This design was run with modified .lib files in place of the original ASAP7 PDK's. Gate delays, capacitances and power were changed (see the excerpt below), so these are not the results of the original ASAP7. The PDK's .lef, .gds and wire RC files are unchanged.

===== src/rtl/regfile_sb_if.sv =====
// Bus bundle for regfile_sb: write port, issue port and two read ports.
// The master drives requests and addresses; the slave returns read data and busy flags.
interface regfile_sb_if #(
   parameter int XLEN = 32,
   parameter int NREG = 32
);
   localparam int AW = $clog2(NREG);

   logic            WrEn;
   logic [2:0]      WrMode;
   logic [AW-1:0]   WriteAddress;
   logic [XLEN-1:0] WriteData;
   logic            IssueEn;
   logic [AW-1:0]   IssueAddress;
   logic [AW-1:0]   ReadAddress1;
   logic [AW-1:0]   ReadAddress2;
   logic [XLEN-1:0] ReadData1;
   logic [XLEN-1:0] ReadData2;
   logic            Busy1;
   logic            Busy2;

   modport master (
      output WrEn, WrMode, WriteAddress, WriteData,
      output IssueEn, IssueAddress, ReadAddress1, ReadAddress2,
      input  ReadData1, ReadData2, Busy1, Busy2
   );

   modport slave (
      input  WrEn, WrMode, WriteAddress, WriteData,
      input  IssueEn, IssueAddress, ReadAddress1, ReadAddress2,
      output ReadData1, ReadData2, Busy1, Busy2
   );
endinterface


===== src/rtl/regfile_sb.sv =====
// Register file with a one-entry write stage (2-edge write latency) and per-register busy bits.
// Define REGFILE_BYPASS_EN to forward the pending write-stage data to the read ports.
module regfile_sb #(
   parameter int XLEN = 32,
   parameter int NREG = 32
) (
   input  logic         CLK,
   input  logic         rst,
   regfile_sb_if.slave  rf
);
   localparam int AW = $clog2(NREG);

   logic [XLEN-1:0] mem_q [NREG];
   logic [NREG-1:0] busy_q, busy_d;

   logic            wv_q, wv_d;
   logic [AW-1:0]   wa_q, wa_d;
   logic [XLEN-1:0] wd_q, wd_d;
   logic [XLEN-1:0] ext_data;

   always_comb begin
      ext_data = rf.WriteData;
      case (rf.WrMode)
         3'b001:  ext_data = {{(XLEN-8){rf.WriteData[7]}},   rf.WriteData[7:0]};
         3'b010:  ext_data = {{(XLEN-16){rf.WriteData[15]}}, rf.WriteData[15:0]};
         3'b011:  ext_data = {{(XLEN-8){1'b0}},              rf.WriteData[7:0]};
         3'b100:  ext_data = {{(XLEN-16){1'b0}},             rf.WriteData[15:0]};
         default: ext_data = rf.WriteData;
      endcase
   end

   // Writes to register 0 never enter the stage, so the array entry stays at its reset value.
   always_comb begin
      wv_d = rf.WrEn && (rf.WriteAddress != '0);
      wa_d = rf.WriteAddress;
      wd_d = ext_data;
   end

   // Clear from commit first, then set from issue so a same-edge issue wins.
   always_comb begin
      busy_d = busy_q;
      if (wv_q)
         busy_d[wa_q] = 1'b0;
      if (rf.IssueEn)
         busy_d[rf.IssueAddress] = 1'b1;
      busy_d[0] = 1'b0;
   end

   always_ff @(posedge CLK or posedge rst) begin
      if (rst) begin
         wv_q   <= 1'b0;
         wa_q   <= '0;
         wd_q   <= '0;
         busy_q <= '0;
         for (int i = 0; i < NREG; i++)
            mem_q[i] <= '0;
      end else begin
         wv_q   <= wv_d;
         wa_q   <= wa_d;
         wd_q   <= wd_d;
         busy_q <= busy_d;
         if (wv_q)
            mem_q[wa_q] <= wd_q;
      end
   end

   always_comb begin
      rf.ReadData1 = (rf.ReadAddress1 == '0) ? '0 : mem_q[rf.ReadAddress1];
      rf.ReadData2 = (rf.ReadAddress2 == '0) ? '0 : mem_q[rf.ReadAddress2];
`ifdef REGFILE_BYPASS_EN
      if (wv_q && (wa_q == rf.ReadAddress1) && (rf.ReadAddress1 != '0))
         rf.ReadData1 = wd_q;
      if (wv_q && (wa_q == rf.ReadAddress2) && (rf.ReadAddress2 != '0))
         rf.ReadData2 = wd_q;
`endif
      rf.Busy1 = busy_q[rf.ReadAddress1];
      rf.Busy2 = busy_q[rf.ReadAddress2];
   end
endmodule


===== src/flat_wrapper.sv =====
// flat-port wrapper written by rule: the top's interface ports become plain ports
module regfile_sb_flat 
#(
   parameter int XLEN = 32,
   parameter int NREG = 32
)
  (CLK, rst, rf_WrEn, rf_WrMode, rf_WriteAddress, rf_WriteData, rf_IssueEn, rf_IssueAddress, rf_ReadAddress1, rf_ReadAddress2, rf_ReadData1, rf_ReadData2, rf_Busy1, rf_Busy2);
  regfile_sb_if #(.XLEN(XLEN), .NREG(NREG)) rf_i ();
  input  logic CLK;
  input  logic rst;
  input wire logic [$bits(rf_i.WrEn)-1:0] rf_WrEn;
  input wire logic [$bits(rf_i.WrMode)-1:0] rf_WrMode;
  input wire logic [$bits(rf_i.WriteAddress)-1:0] rf_WriteAddress;
  input wire logic [$bits(rf_i.WriteData)-1:0] rf_WriteData;
  input wire logic [$bits(rf_i.IssueEn)-1:0] rf_IssueEn;
  input wire logic [$bits(rf_i.IssueAddress)-1:0] rf_IssueAddress;
  input wire logic [$bits(rf_i.ReadAddress1)-1:0] rf_ReadAddress1;
  input wire logic [$bits(rf_i.ReadAddress2)-1:0] rf_ReadAddress2;
  output wire logic [$bits(rf_i.ReadData1)-1:0] rf_ReadData1;
  output wire logic [$bits(rf_i.ReadData2)-1:0] rf_ReadData2;
  output wire logic [$bits(rf_i.Busy1)-1:0] rf_Busy1;
  output wire logic [$bits(rf_i.Busy2)-1:0] rf_Busy2;
  assign rf_i.WrEn = rf_WrEn;
  assign rf_i.WrMode = rf_WrMode;
  assign rf_i.WriteAddress = rf_WriteAddress;
  assign rf_i.WriteData = rf_WriteData;
  assign rf_i.IssueEn = rf_IssueEn;
  assign rf_i.IssueAddress = rf_IssueAddress;
  assign rf_i.ReadAddress1 = rf_ReadAddress1;
  assign rf_i.ReadAddress2 = rf_ReadAddress2;
  assign rf_ReadData1 = rf_i.ReadData1;
  assign rf_ReadData2 = rf_i.ReadData2;
  assign rf_Busy1 = rf_i.Busy1;
  assign rf_Busy2 = rf_i.Busy2;
  regfile_sb #(.XLEN(XLEN), .NREG(NREG)) u_core (.CLK(CLK), .rst(rst), .rf(rf_i));
endmodule

===== config.mk =====
export PLATFORM = asap7
export DESIGN_NAME = regfile_sb_flat
export DESIGN_NICKNAME = d
export VERILOG_FILES = /design/src/rtl/regfile_sb_if.sv /design/src/rtl/regfile_sb.sv /design/src/flat_wrapper.sv
export SDC_FILE = /design/constraint.sdc
export NUM_CORES = 2
export LEC_CHECK = 0
export ABC_AREA = 1
export BC_NLDM_LIB_FILES = /design/modified/asap7sc7p5t_AO_RVT_FF_nldm_211120.lib /design/modified/asap7sc7p5t_INVBUF_RVT_FF_nldm_220122.lib /design/modified/asap7sc7p5t_OA_RVT_FF_nldm_211120.lib /design/modified/asap7sc7p5t_SIMPLE_RVT_FF_nldm_211120.lib /design/modified/asap7sc7p5t_SEQ_RVT_FF_nldm_220123.lib
export BUFFER_PORTS_ARGS = -buffer_cell BUFx2_ASAP7_75t_R
export CAP_MARGIN = 15
export CORE_UTILIZATION = 35
export CORNER = BC
export DETAILED_ROUTE_END_ITERATION = 8
export PLACE_DENSITY = 0.63
export SYNTH_ARGS = -nofsm -noshare
export SYNTH_HDL_FRONTEND = slang
export SYNTH_SLANG_ARGS = --single-unit

===== constraint.sdc =====
# times in ps, capacitances in fF
create_clock -name CLK -period 4710 [get_ports CLK]
set_input_delay 942 -clock CLK [delete_from_list [all_inputs] [get_ports CLK]]
set_output_delay 942 -clock CLK [all_outputs]
set_load 1 [all_outputs]

===== asap7_excerpts/config.mk =====
# Excerpt of asap7/config.mk
# The design's config.mk overrides what is set with ?=.
export DONT_USE_CELLS          = *x1p*_ASAP7* *xp*_ASAP7*
export DONT_USE_CELLS          += SDF* ICG*
export IO_PLACER_H             ?= M4
export IO_PLACER_V             ?= M5
export MIN_ROUTING_LAYER       ?= M2
export MIN_CLK_ROUTING_LAYER   ?= M4
export MAX_ROUTING_LAYER       ?= M7

===== asap7_excerpts/tech.lef =====
# Excerpt of asap7/lef/asap7_tech_1x_201209.lef
LAYER M1
  TYPE ROUTING ;
  DIRECTION VERTICAL ;
  PITCH 0.036 ;
  WIDTH 0.018 ;
END M1
LAYER M2
  TYPE ROUTING ;
  DIRECTION HORIZONTAL ;
  WIDTH 0.018 ;
  PITCH 0.045 0.036 ;
END M2
LAYER M3
  TYPE ROUTING ;
  DIRECTION VERTICAL ;
  PITCH 0.036 ;
  WIDTH 0.018 ;
END M3
LAYER M4
  TYPE ROUTING ;
  DIRECTION HORIZONTAL ;
  PITCH 0.048 ;
  WIDTH 0.024 ;
END M4
LAYER M5
  TYPE ROUTING ;
  DIRECTION VERTICAL ;
  PITCH 0.048 ;
  WIDTH 0.024 ;
END M5
LAYER M6
  TYPE ROUTING ;
  DIRECTION HORIZONTAL ;
  PITCH 0.064 ;
  WIDTH 0.032 ;
END M6
LAYER M7
  TYPE ROUTING ;
  DIRECTION VERTICAL ;
  PITCH 0.064 ;
  WIDTH 0.032 ;
  TYPE ROUTING ;
  DIRECTION VERTICAL ;
END M7
# Excerpt of asap7/lef/asap7sc7p5t_28_R_1x_220121a.lef
SITE asap7sc7p5t
  CLASS CORE ;
  SIZE 0.054 BY 0.270 ;
END asap7sc7p5t

===== asap7_excerpts/setRC.tcl =====
# Excerpt of asap7/setRC.tcl
# kohm/um and fF/um, for estimates until the routed wires are extracted.
set_layer_rc -layer M2 -resistance 4.62311E-02 -capacitance 1.84542E-01
set_layer_rc -layer M3 -resistance 3.63251E-02 -capacitance 1.53955E-01
set_layer_rc -layer M4 -resistance 2.03083E-02 -capacitance 1.89434E-01
set_layer_rc -layer M5 -resistance 1.93005E-02 -capacitance 1.71593E-01
set_layer_rc -layer M6 -resistance 1.18619E-02 -capacitance 1.76146E-01
set_layer_rc -layer M7 -resistance 1.25311E-02 -capacitance 1.47030E-01
set_wire_rc -signal -resistance 3.23151E-02 -capacitance 1.73323E-01
set_wire_rc -clock -resistance 5.13971E-02 -capacitance 1.44549E-01

===== asap7_excerpts/modified/cells.lib =====
/* Modified .lib (not the original ASAP7 values) */
/* An excerpt, not the whole library; the values are the modified ones that the flow read. Cells:
   for some kinds of gate, the type with the most total area after synthesis. It also covers part of
   the worst setup path after layout. Some of that path's arcs have their delay table, with only the
   index points near the path's slews and loads. Further tables are examples, with their first few
   index points only. Units and nominal conditions, the same in each file, are given once.
   Everything else is left out. */
/* /design/modified/asap7sc7p5t_AO_RVT_FF_nldm_211120.lib (modified) */
library (asap7sc7p5t_AO_RVT_FF_nldm_211120) {
  delay_model : table_lookup;
  capacitive_load_unit (1,ff);
  leakage_power_unit : "1pW";
  time_unit : "1ps";
  voltage_unit : "1V";
  input_threshold_pct_fall : 50;
  input_threshold_pct_rise : 50;
  nom_voltage : 0.77;
  output_threshold_pct_fall : 50;
  output_threshold_pct_rise : 50;
  slew_lower_threshold_pct_fall : 10;
  slew_lower_threshold_pct_rise : 10;
  slew_upper_threshold_pct_fall : 90;
  slew_upper_threshold_pct_rise : 90;
  lu_table_template (delay_template_7x7_x1) {
    variable_1 : input_net_transition;
    variable_2 : total_output_net_capacitance;
  }
  cell (AOI211x1_ASAP7_75t_R) {
    area : 0.17496;
    leakage_power () {
      value : 34.0911;
    }
    pin (Y) {
      direction : output;
      function : "(!A1 * !B * !C) + (!A2 * !B * !C)";
      max_capacitance : 46.08;
      timing () {
        related_pin : "A1";
        timing_sense : negative_unate;
        timing_type : combinational;
        cell_rise (delay_template_7x7_x1) {
          index_1 ("5, 10, 20");
          index_2 ("0.72, 1.44");
          values ( \
            "5.67972, 7.30544", \
            "6.29967, 7.93284", \
            "7.21452, 8.96711" \
          );
        }
      }
    }
    pin (A1) {
      direction : input;
      capacitance : 1.0165;
    }
    pin (A2) {
      direction : input;
      capacitance : 1.10667;
    }
    pin (B) {
      direction : input;
      capacitance : 1.08233;
    }
    pin (C) {
      direction : input;
      capacitance : 1.17624;
    }
  }
}
/* /design/modified/asap7sc7p5t_INVBUF_RVT_FF_nldm_220122.lib (modified) */
library (asap7sc7p5t_INVBUF_RVT_FF_nldm_211120) {
  lu_table_template (delay_template_7x7_x1) {
    variable_1 : input_net_transition;
    variable_2 : total_output_net_capacitance;
  }
  cell (BUFx2_ASAP7_75t_R) {
    area : 0.0729;
    leakage_power () {
      value : 93.9369;
    }
    pin (Y) {
      direction : output;
      function : "A";
      max_capacitance : 92.16;
    }
    pin (A) {
      direction : input;
      capacitance : 0.605894;
    }
  }
  cell (BUFx6f_ASAP7_75t_R) {
    area : 0.1458;
    pin (Y) {
      direction : output;
      function : "A";
      max_capacitance : 184.32;
      timing () {
        related_pin : "A";
        timing_sense : positive_unate;
        timing_type : combinational;
        cell_fall (delay_template_7x7_x1) {
          index_1 ("160, 320");
          index_2 ("92.16, 184.32");
          values ( \
            "45.1485, 67.2836", \
            "53.6796, 75.8016" \
          );
        }
      }
    }
    pin (A) {
      direction : input;
      capacitance : 1.39982;
    }
  }
  cell (INVx1_ASAP7_75t_R) {
    area : 0.04374;
    leakage_power () {
      value : 36.8563;
    }
    pin (Y) {
      direction : output;
      function : "!A";
      max_capacitance : 46.08;
    }
    pin (A) {
      direction : input;
      capacitance : 0.752088;
    }
  }
  cell (INVx5_ASAP7_75t_R) {
    area : 0.10206;
    pin (Y) {
      direction : output;
      function : "!A";
      max_capacitance : 184.32;
      timing () {
        related_pin : "A";
        timing_sense : negative_unate;
        timing_type : combinational;
        cell_rise (delay_template_7x7_x1) {
          index_1 ("80, 160");
          index_2 ("23.04, 46.08, 92.16");
          values ( \
            "32.2523, 46.666, 69.1918", \
            "43.6398, 62.8554, 91.9811" \
          );
        }
      }
    }
    pin (A) {
      direction : input;
      capacitance : 3.55126;
    }
  }
}
/* /design/modified/asap7sc7p5t_OA_RVT_FF_nldm_211120.lib (modified) */
library (asap7sc7p5t_OA_RVT_FF_nldm_211120) {
  lu_table_template (delay_template_7x7_x1) {
    variable_1 : input_net_transition;
    variable_2 : total_output_net_capacitance;
  }
  cell (OA21x2_ASAP7_75t_R) {
    area : 0.10206;
    leakage_power () {
      value : 137.336;
    }
    pin (Y) {
      direction : output;
      function : "(A1 * B) + (A2 * B)";
      max_capacitance : 92.16;
      timing () {
        related_pin : "A1";
        timing_sense : positive_unate;
        timing_type : combinational;
        cell_rise (delay_template_7x7_x1) {
          index_1 ("5, 10, 20");
          index_2 ("1.44, 2.88");
          values ( \
            "10.5727, 12.2833", \
            "11.5606, 13.2716", \
            "13.4547, 15.1481" \
          );
        }
      }
    }
    pin (A1) {
      direction : input;
      capacitance : 0.562705;
    }
    pin (A2) {
      direction : input;
      capacitance : 0.590126;
    }
    pin (B) {
      direction : input;
      capacitance : 0.579052;
    }
  }
}
/* /design/modified/asap7sc7p5t_SIMPLE_RVT_FF_nldm_211120.lib (modified) */
library (asap7sc7p5t_SIMPLE_RVT_FF_nldm_250407) {
  lu_table_template (delay_template_7x7) {
    variable_1 : input_net_transition;
    variable_2 : total_output_net_capacitance;
  }
  power_lut_template (power_template_7x7) {
    variable_1 : input_transition_time;
    variable_2 : total_output_net_capacitance;
  }
  cell (AND3x1_ASAP7_75t_R) {
    area : 0.08748;
    cell_leakage_power : 60.6134;
    leakage_power () {
      value : 60.6134;
    }
    pin (Y) {
      direction : output;
      function : "(A * B * C)";
      max_capacitance : 46.08;
      timing () {
        related_pin : "A";
        timing_sense : positive_unate;
        timing_type : combinational;
        cell_rise (delay_template_7x7) {
          index_1 ("5, 10, 20");
          index_2 ("0.72, 1.44");
          values ( \
            "15.0723, 17.522", \
            "16.2739, 18.7099", \
            "18.6558, 21.1046" \
          );
        }
      }
    }
    pin (A) {
      direction : input;
      capacitance : 0.685988;
    }
    pin (B) {
      direction : input;
      capacitance : 0.643069;
    }
    pin (C) {
      direction : input;
      capacitance : 0.677688;
    }
  }
  cell (NAND2x1_ASAP7_75t_R) {
    area : 0.08748;
    cell_leakage_power : 47.4648;
    leakage_power () {
      value : 47.4648;
    }
    pin (Y) {
      direction : output;
      function : "(!A) + (!B)";
      max_capacitance : 46.08;
      timing () {
        related_pin : "A";
        timing_sense : negative_unate;
        timing_type : combinational;
        cell_rise (delay_template_7x7) {
          index_1 ("160, 320");
          index_2 ("0.72, 1.44");
          values ( \
            "21.7093, 25.3554", \
            "32.0484, 36.7261" \
          );
        }
      }
      internal_power () {
        related_pin : "B";
        rise_power (power_template_7x7) {
          index_1 ("5, 10, 20");
          index_2 ("0.72, 1.44");
          values ( \
            "0.33928, 0.370942", \
            "0.309443, 0.336914", \
            "0.298895, 0.315329" \
          );
        }
      }
    }
    pin (A) {
      direction : input;
      capacitance : 1.04661;
    }
    pin (B) {
      direction : input;
      capacitance : 1.04813;
    }
  }
  cell (NOR2x1_ASAP7_75t_R) {
    area : 0.08748;
    cell_leakage_power : 32.111;
    leakage_power () {
      value : 32.111;
    }
    pin (Y) {
      direction : output;
      function : "(!A * !B)";
      max_capacitance : 46.08;
      internal_power () {
        related_pin : "B";
        rise_power (power_template_7x7) {
          index_1 ("5, 10, 20");
          index_2 ("0.72, 1.44");
          values ( \
            "1.06648, 1.09113", \
            "1.03908, 1.05952", \
            "1.03424, 1.04461" \
          );
        }
      }
    }
    pin (A) {
      direction : input;
      capacitance : 1.00228;
    }
    pin (B) {
      direction : input;
      capacitance : 1.01585;
    }
  }
  cell (NOR2x2_ASAP7_75t_R) {
    area : 0.1458;
    pin (Y) {
      direction : output;
      function : "(!A * !B)";
      max_capacitance : 92.16;
      timing () {
        related_pin : "B";
        timing_sense : negative_unate;
        timing_type : combinational;
        cell_fall (delay_template_7x7) {
          index_1 ("40, 80, 160, 320");
          index_2 ("23.04, 46.08, 92.16");
          values ( \
            "20.4557, 33.3749, 59.1048", \
            "26.2444, 39.5796, 65.3304", \
            "34.3399, 51.1339, 77.8282", \
            "45.1098, 67.2322, 100.871" \
          );
        }
      }
    }
    pin (A) {
      direction : input;
      capacitance : 1.93965;
    }
    pin (B) {
      direction : input;
      capacitance : 2.04845;
    }
  }
  cell (NOR3x1_ASAP7_75t_R) {
    area : 0.16038;
    pin (Y) {
      direction : output;
      function : "(!A * !B * !C)";
      max_capacitance : 46.08;
      timing () {
        related_pin : "A";
        timing_sense : negative_unate;
        timing_type : combinational;
        cell_fall (delay_template_7x7) {
          index_1 ("5, 10");
          index_2 ("0.72, 1.44");
          values ( \
            "3.18979, 4.10011", \
            "3.87855, 4.79037" \
          );
        }
      }
    }
    pin (A) {
      direction : input;
      capacitance : 1.32041;
    }
    pin (B) {
      direction : input;
      capacitance : 1.28477;
    }
    pin (C) {
      direction : input;
      capacitance : 1.24862;
    }
  }
  cell (OR4x1_ASAP7_75t_R) {
    area : 0.10206;
    cell_leakage_power : 76.4849;
    leakage_power () {
      value : 76.4849;
    }
    pin (Y) {
      direction : output;
      function : "(A) + (B) + (C) + (D)";
      max_capacitance : 46.08;
      timing () {
        related_pin : "A";
        timing_sense : positive_unate;
        timing_type : combinational;
        cell_rise (delay_template_7x7) {
          index_1 ("5, 10");
          index_2 ("0.72, 1.44, 2.88");
          values ( \
            "6.64561, 8.01775, 10.5911", \
            "7.59515, 8.96894, 11.5498" \
          );
        }
      }
    }
    pin (A) {
      direction : input;
      capacitance : 0.716054;
    }
    pin (B) {
      direction : input;
      capacitance : 0.668873;
    }
    pin (C) {
      direction : input;
      capacitance : 0.667444;
    }
    pin (D) {
      direction : input;
      capacitance : 0.687183;
    }
  }
  cell (TIEHIx1_ASAP7_75t_R) {
    area : 0.04374;
    cell_leakage_power : 1.04646;
    leakage_power () {
      value : 1.04646;
    }
    pin (H) {
      direction : output;
      function : "1";
    }
  }
  cell (XNOR2x2_ASAP7_75t_R) {
    area : 0.16038;
    cell_leakage_power : 132.754;
    leakage_power () {
      value : 132.754;
    }
    pin (Y) {
      direction : output;
      function : "(A * B) + (!A * !B)";
      max_capacitance : 92.16;
      timing () {
        related_pin : "A";
        timing_sense : non_unate;
        timing_type : combinational;
        cell_rise (delay_template_7x7) {
          index_1 ("5, 10");
          index_2 ("1.44, 2.88");
          values ( \
            "13.8927, 15.4118", \
            "14.6668, 16.1895" \
          );
        }
      }
    }
    pin (A) {
      direction : input;
      capacitance : 0.85497;
    }
    pin (B) {
      direction : input;
      capacitance : 0.801329;
    }
  }
}
/* /design/modified/asap7sc7p5t_SEQ_RVT_FF_nldm_220123.lib (modified) */
library (asap7sc7p5t_SEQ_RVT_FF_nldm_220123) {
  lu_table_template (delay_template_7x7) {
    variable_1 : input_net_transition;
    variable_2 : total_output_net_capacitance;
  }
  power_lut_template (passive_power_template_7x1) {
    variable_1 : input_transition_time;
  }
  cell (DFFASRHQNx1_ASAP7_75t_R) {
    area : 0.37908;
    leakage_power () {
      value : 169.697;
    }
    pin (QN) {
      direction : output;
      function : "IQN";
      max_capacitance : 46.08;
      timing () {
        related_pin : "CLK";
        timing_sense : non_unate;
        timing_type : rising_edge;
        cell_rise (delay_template_7x7) {
          index_1 ("5, 10, 20");
          index_2 ("0.72, 1.44");
          values ( \
            "21.7969, 23.8807", \
            "22.6908, 24.7806", \
            "24.2884, 26.3784" \
          );
        }
      }
    }
    pin (CLK) {
      direction : input;
      capacitance : 0.457868;
      internal_power () {
        when : "(!D * !RESETN * !SETN * !QN)";
        rise_power (passive_power_template_7x1) {
          index_1 ("5, 10");
          values ( \
            "0.38802, 0.382406" \
          );
        }
      }
    }
    pin (D) {
      direction : input;
      capacitance : 0.56732;
    }
    pin (RESETN) {
      direction : input;
      capacitance : 0.730647;
    }
    pin (SETN) {
      direction : input;
      capacitance : 1.05966;
    }
    ff (IQN,IQNN) {
      clear : "!SETN";
      clocked_on : "CLK";
      next_state : "!D";
      preset : "!RESETN";
    }
  }
}

The following results are with the modified .lib, not the original.
# Use of the excerpt's cells after synthesis
# lib_cell count total_area_um2
set synth_cells_by_type {}
lappend synth_cells_by_type {DFFASRHQNx1 1093 414.334}
lappend synth_cells_by_type {NOR2x1 2575 225.261}
lappend synth_cells_by_type {NAND2x1 998 87.305}
lappend synth_cells_by_type {NOR3x1 533 85.483}
lappend synth_cells_by_type {OA21x2 667 68.074}
lappend synth_cells_by_type {AOI211x1 360 62.986}
lappend synth_cells_by_type {BUFx2 455 33.170}
lappend synth_cells_by_type {INVx1 468 20.470}
lappend synth_cells_by_type {BUFx6f 66 9.623}
lappend synth_cells_by_type {NOR2x2 12 1.750}
lappend synth_cells_by_type {AND3x1 19 1.662}
lappend synth_cells_by_type {XNOR2x2 1 0.160}
lappend synth_cells_by_type {OR4x1 1 0.102}
lappend synth_cells_by_type {TIEHIx1 1 0.044}
lappend synth_cells_by_type {{types not in the excerpt (16)} 1366 142.068}
lappend synth_cells_by_type {{all cells} 8615 1152.491}

# Worst setup path after layout, arc by arc
# With extracted wires. A load is pins plus wire; the timer also models wire resistance, so a delay can differ from the table's value at that load.
dict set report layout_launch {
  kind {input port to output port}
  input_arrival_ps 942.0
}
# lib_cell pins edge_in_out input_wire_delay_ps input_transition_ps fanout load_fF arc_delay_ps t_out_ps
set layout_path_arcs {}
lappend layout_path_arcs {BUFx4 {A to Y} {fall to fall} 0.1 0.2 28 54.21 16.3 958.4}
lappend layout_path_arcs {INVx5 {A to Y} {fall to rise} 41.8 132.2 31 50.35 53.7 1053.9}
lappend layout_path_arcs {NOR2x2 {B to Y} {rise to fall} 8.0 89.6 35 54.23 26.2 1088.1}
lappend layout_path_arcs {BUFx6f {A to Y} {fall to fall} 49.0 169.7 58 94.35 26.7 1163.8}
lappend layout_path_arcs {NAND2x1 {A to Y} {fall to rise} 116.8 367.9 1 1.25 38.8 1319.5}
lappend layout_path_arcs {NAND2x1 {A to Y} {rise to fall} 0.1 38.7 1 1.23 7.1 1326.7}
lappend layout_path_arcs {NOR2x1 {B to Y} {fall to rise} 0.1 8.4 1 1.39 4.2 1331.1}
lappend layout_path_arcs {NOR3x1 {A to Y} {rise to fall} 0.1 5.9 1 1.32 4.0 1335.2}
lappend layout_path_arcs {NOR2x1 {B to Y} {fall to rise} 0.2 18.8 1 6.26 10.1 1345.5}
lappend layout_path_arcs {NOR2x1 {B to Y} {rise to fall} 4.1 24.4 1 0.71 4.4 1354.0}
lappend layout_path_arcs {BUFx2 {A to Y} {fall to fall} 0.1 16.1 1 1.41 10.2 1364.3}
dict set report layout_capture {
  arrival_time_ps 1364.5
  required_ps 3768.0
  setup_slack_ps 2403.5
}

The following results are with the modified .lib, not the original.
==> results.sh <==
export IMPL_postCtsHoldBufs=0
export IMPL_die_x_um=59.4
export IMPL_cp_slowest_cell="INVx5"
export IMPL_whs_path_depth=2
export IMPL_ff2ff_path_depth=6
export IMPL_fill_cells=15292
export IMPL_path_class="in -> out"
export IMPL_grt_remaining_overflow=0
export IMPL_regArea_um2=414
export IMPL_max_clock_path_buffers=3
export IMPL_core_area_um2=3280
export IMPL_start_kind="input port"
export IMPL_cts_root_buffer="BUFx16f"
export IMPL_critPathMaxFanout=58
export IMPL_p_leak_nw=436
export IMPL_rrSetupSlack_ps=4421
export IMPL_num_vias=82220
export IMPL_status="complete, but fails checks"
export IMPL_drive_above_1_share=0.118
export IMPL_ys_seq_area_frac=0.360
export IMPL_hold_violations=0
export IMPL_worst_pin_slew_ps=385
export IMPL_crit_top_cell="NOR2x1"
export IMPL_h_tree_depth=2
export IMPL_initial_core_util=0.351
export IMPL_fin_cells=9919
export IMPL_gp_congestion=0.573
export IMPL_first_global_vias=70343
export IMPL_viasPerCell=8.29
export IMPL_groute_usage_overall=0.111
export IMPL_cp_cell_sequence="BUFx4, INVx5, NOR2x2, BUFx6f, NAND2x1, NAND2x1, NOR2x1, NOR3x1, NOR2x1, NOR2x1, BUFx2"
export IMPL_synth_seq_cells=1093
export IMPL_dpl_cell_count=9811
export IMPL_design_portCount=125
export IMPL_critPathRequiredTime_ps=3768
export IMPL_avgSynthCellArea_um2=0.134
export IMPL_cts_setup_buffers=0
export IMPL_setup_tns_ps=0
export IMPL_clk_latency_ps=56
export IMPL_drc_errors=0
export IMPL_synth_area_leaders="DFFASRHQNx1 36%, NOR2x1 20%, NAND2x1 7.6%"
export IMPL_max_cap_violations=0
export IMPL_min_path_type="reg -> reg"
export IMPL_max_vdd_ir_drop_uv=491
export IMPL_setup_violations=0
export IMPL_wirelength_mm=33.9
export IMPL_drtIter0Drc=1696
export IMPL_dr_pass1_iters=4
export IMPL_rsz0062_at_grt="false"
export IMPL_reg2reg_from="u_core.wa_q[1]"
export IMPL_wl_per_cell_um=3.41
export IMPL_slowest_delay_ps=54
export IMPL_n_antenna_cell=0
export IMPL_syn_to_final_growth_pct=4.42
export IMPL_grt_pass1_wl_mm=47.4
export IMPL_die_h_um=59.4
export IMPL_std_cell_rows=212
export IMPL_wl_m4_mm=4.32
export IMPL_r2r_end="u_core.mem_q[173]"
export IMPL_dieArea_um2=3530
export IMPL_end_kind="primary output"
export IMPL_dp_hpwl_mm=19.1
export IMPL_ys_warn_count=1
export IMPL_cts_sinks=1093
export IMPL_synth_top_area_share=0.360
export IMPL_maxSlewHeadroom=-0.205
export IMPL_synthCells=8615
export IMPL_p_per_area_nw_per_um2=1120
export IMPL_syn_area_um2=1150
export IMPL_postRouteAntennaNets=0
export IMPL_cts_tree="done"
export IMPL_timing_fmax_mhz=434
export IMPL_yosysTopAreaCell="DFFASRHQNx1"
export IMPL_period_needed_ps=2307
export IMPL_fin_nets=9295
export IMPL_cp_data_arrival_time_ps=1365
export IMPL_hold_end="u_core.mem_q[894]"
export IMPL_finalMaxSlewViolations=180
export IMPL_fin_worst_skew_ps=12.6
export IMPL_m2_length_mm=12.1
export IMPL_multi_input_area_um2=646
export IMPL_cts_resized=0
export IMPL_hold_start="u_core.mem_q[894]"
export IMPL_grt_max_degree=134
export IMPL_cts_buffers=55
export IMPL_yosysUniqueCellTypes=30
export IMPL_path_clk_slew_ps=9
export IMPL_violations="slew limit"
export IMPL_port_buffers=124
export IMPL_wl_m3_mm=16.8
export IMPL_period_share=0.490
[flip-flops by register name (all words and copies together), names as in the netlist]
name           flops
u_core.busy_q     31
u_core.mem_q    1024
u_core.wa_q        5
u_core.wd_q       32
u_core.wv_q        1
[per-layer routing]
metal / up-vias / share of wire / GRT usage
M2: 47886 / 0.36 / 0.265
M7: - / 0.000030 / 0
M6: 2 / 0.000089 / 0
M5: 4 / 0.020 / 0.0140
M4: 385 / 0.13 / 0.0273
M1: 27849 / - / -
M3: 6094 / 0.50 / 0.234
[placed cells by master (no fill, tap or decap), drive strengths merged]
cell type / netlist / layout
AND4: 2 / 2
AOI21: 162 / 162
AO21: 640 / 640
XNOR2: 1 / 1
TIEHI: 1 / 1093
DFFASRHQN: 1093 / 1093
INV: 483 / 501
AO22: 31 / 31
NAND2: 1022 / 1022
NOR2: 2587 / 2587
OA21: 667 / 667
BUF: 763 / 318
NOR3: 533 / 533
AOI211: 360 / 360
OAI21: 241 / 241
AND3: 28 / 28
OR4: 1 / 1
CKINVDC: 0 / 1
[power breakdown]
group / internal [mW] / total (mW) / switching [mW] / leakage (nW)
registers: 0.464 / 0.550 / 0.0865 / 111
logic: 0.252 / 0.462 / 0.210 / 291
clock network: 0.202 / 0.331 / 0.129 / 33.8
total: 0.918 / 1.34 / 0.426 / 436
[worst max-delay path by stage]
stage,from,endpoint
floorplan,rst,u_core.busy_q[10]
global placement,rf_ReadAddress1[2],rf_ReadData1[10]
detailed placement,rf_ReadAddress1[1],rf_ReadData1[13]
CTS,rf_ReadAddress1[1],rf_ReadData1[13]
global route,rf_ReadAddress1[1],rf_ReadData1[13]
finish,rf_ReadAddress1[1],rf_ReadData1[22]
[logic make-up after synthesis]
| group | count (synthesis) | share of synthesized area |
|---|---|---|
| AOI/OAI and AO/OA | 2101 | 0.207 |
| buffers and inverters | 1246 | 0.0803 |
| xor gates and xnor gates | 1 | 0.000139 |
| DFF | 1093 | 0.360 |
| and+or+nand+nor | 4173 | 0.353 |
| other | 1 | 0.0000380 |
[layout make-up]
cell class                      instances  share of cell area
Tap cell                              638              0.0155
Timing Repair Buffer                  235              0.0196
Multi-Input combinational cell       6275               0.537
Clock buffer                           83              0.0244
Sequential cell                      1093               0.344
Inverter                              483              0.0181
Tie cell                             1093              0.0397
Clock inverter                         19             0.00151
[synthesized netlist by cell type]
cell type / number
AND3x1: 19
AND3x2: 1
AND3x4: 8
AND4x1: 2
AO21x1: 620
AO21x2: 20
AO22x1: 31
AOI211x1: 360
AOI21x1: 162
BUFx12f: 38
BUFx2: 455
BUFx3: 188
BUFx4f: 15
BUFx5: 1
BUFx6f: 66
DFFASRHQNx1: 1093
INVx1: 468
INVx2: 9
INVx3: 4
INVx4: 2
NAND2x1: 998
NAND2x2: 24
NOR2x1: 2575
NOR2x2: 12
NOR3x1: 533
OA21x2: 667
OAI21x1: 241
OR4x1: 1
TIEHIx1: 1
XNOR2x2: 1
[through the flow]
stage	hold WS [ps]	power (mW)	worst slack [ps]	utilization	area (µm²)
floorplan	28.1	0.988	2016	-	1200
global placement	30.0	1.00	2460	0.356	1170
detailed placement	30.7	1.01	2492	0.356	1170
CTS	30.9	1.34	2492	0.366	1200
global route	31.2	1.37	2405	0.367	1200
finish	31.0	1.34	2404	0.367	1200
[worst max-delay path: cells and delay by family]
kind / cells / cell delay (ps)
AND/OR/NAND/NOR: 7 / 95
buffers and inverters: 4 / 107
No activity file was read; power rests on OpenSTA's default activity.
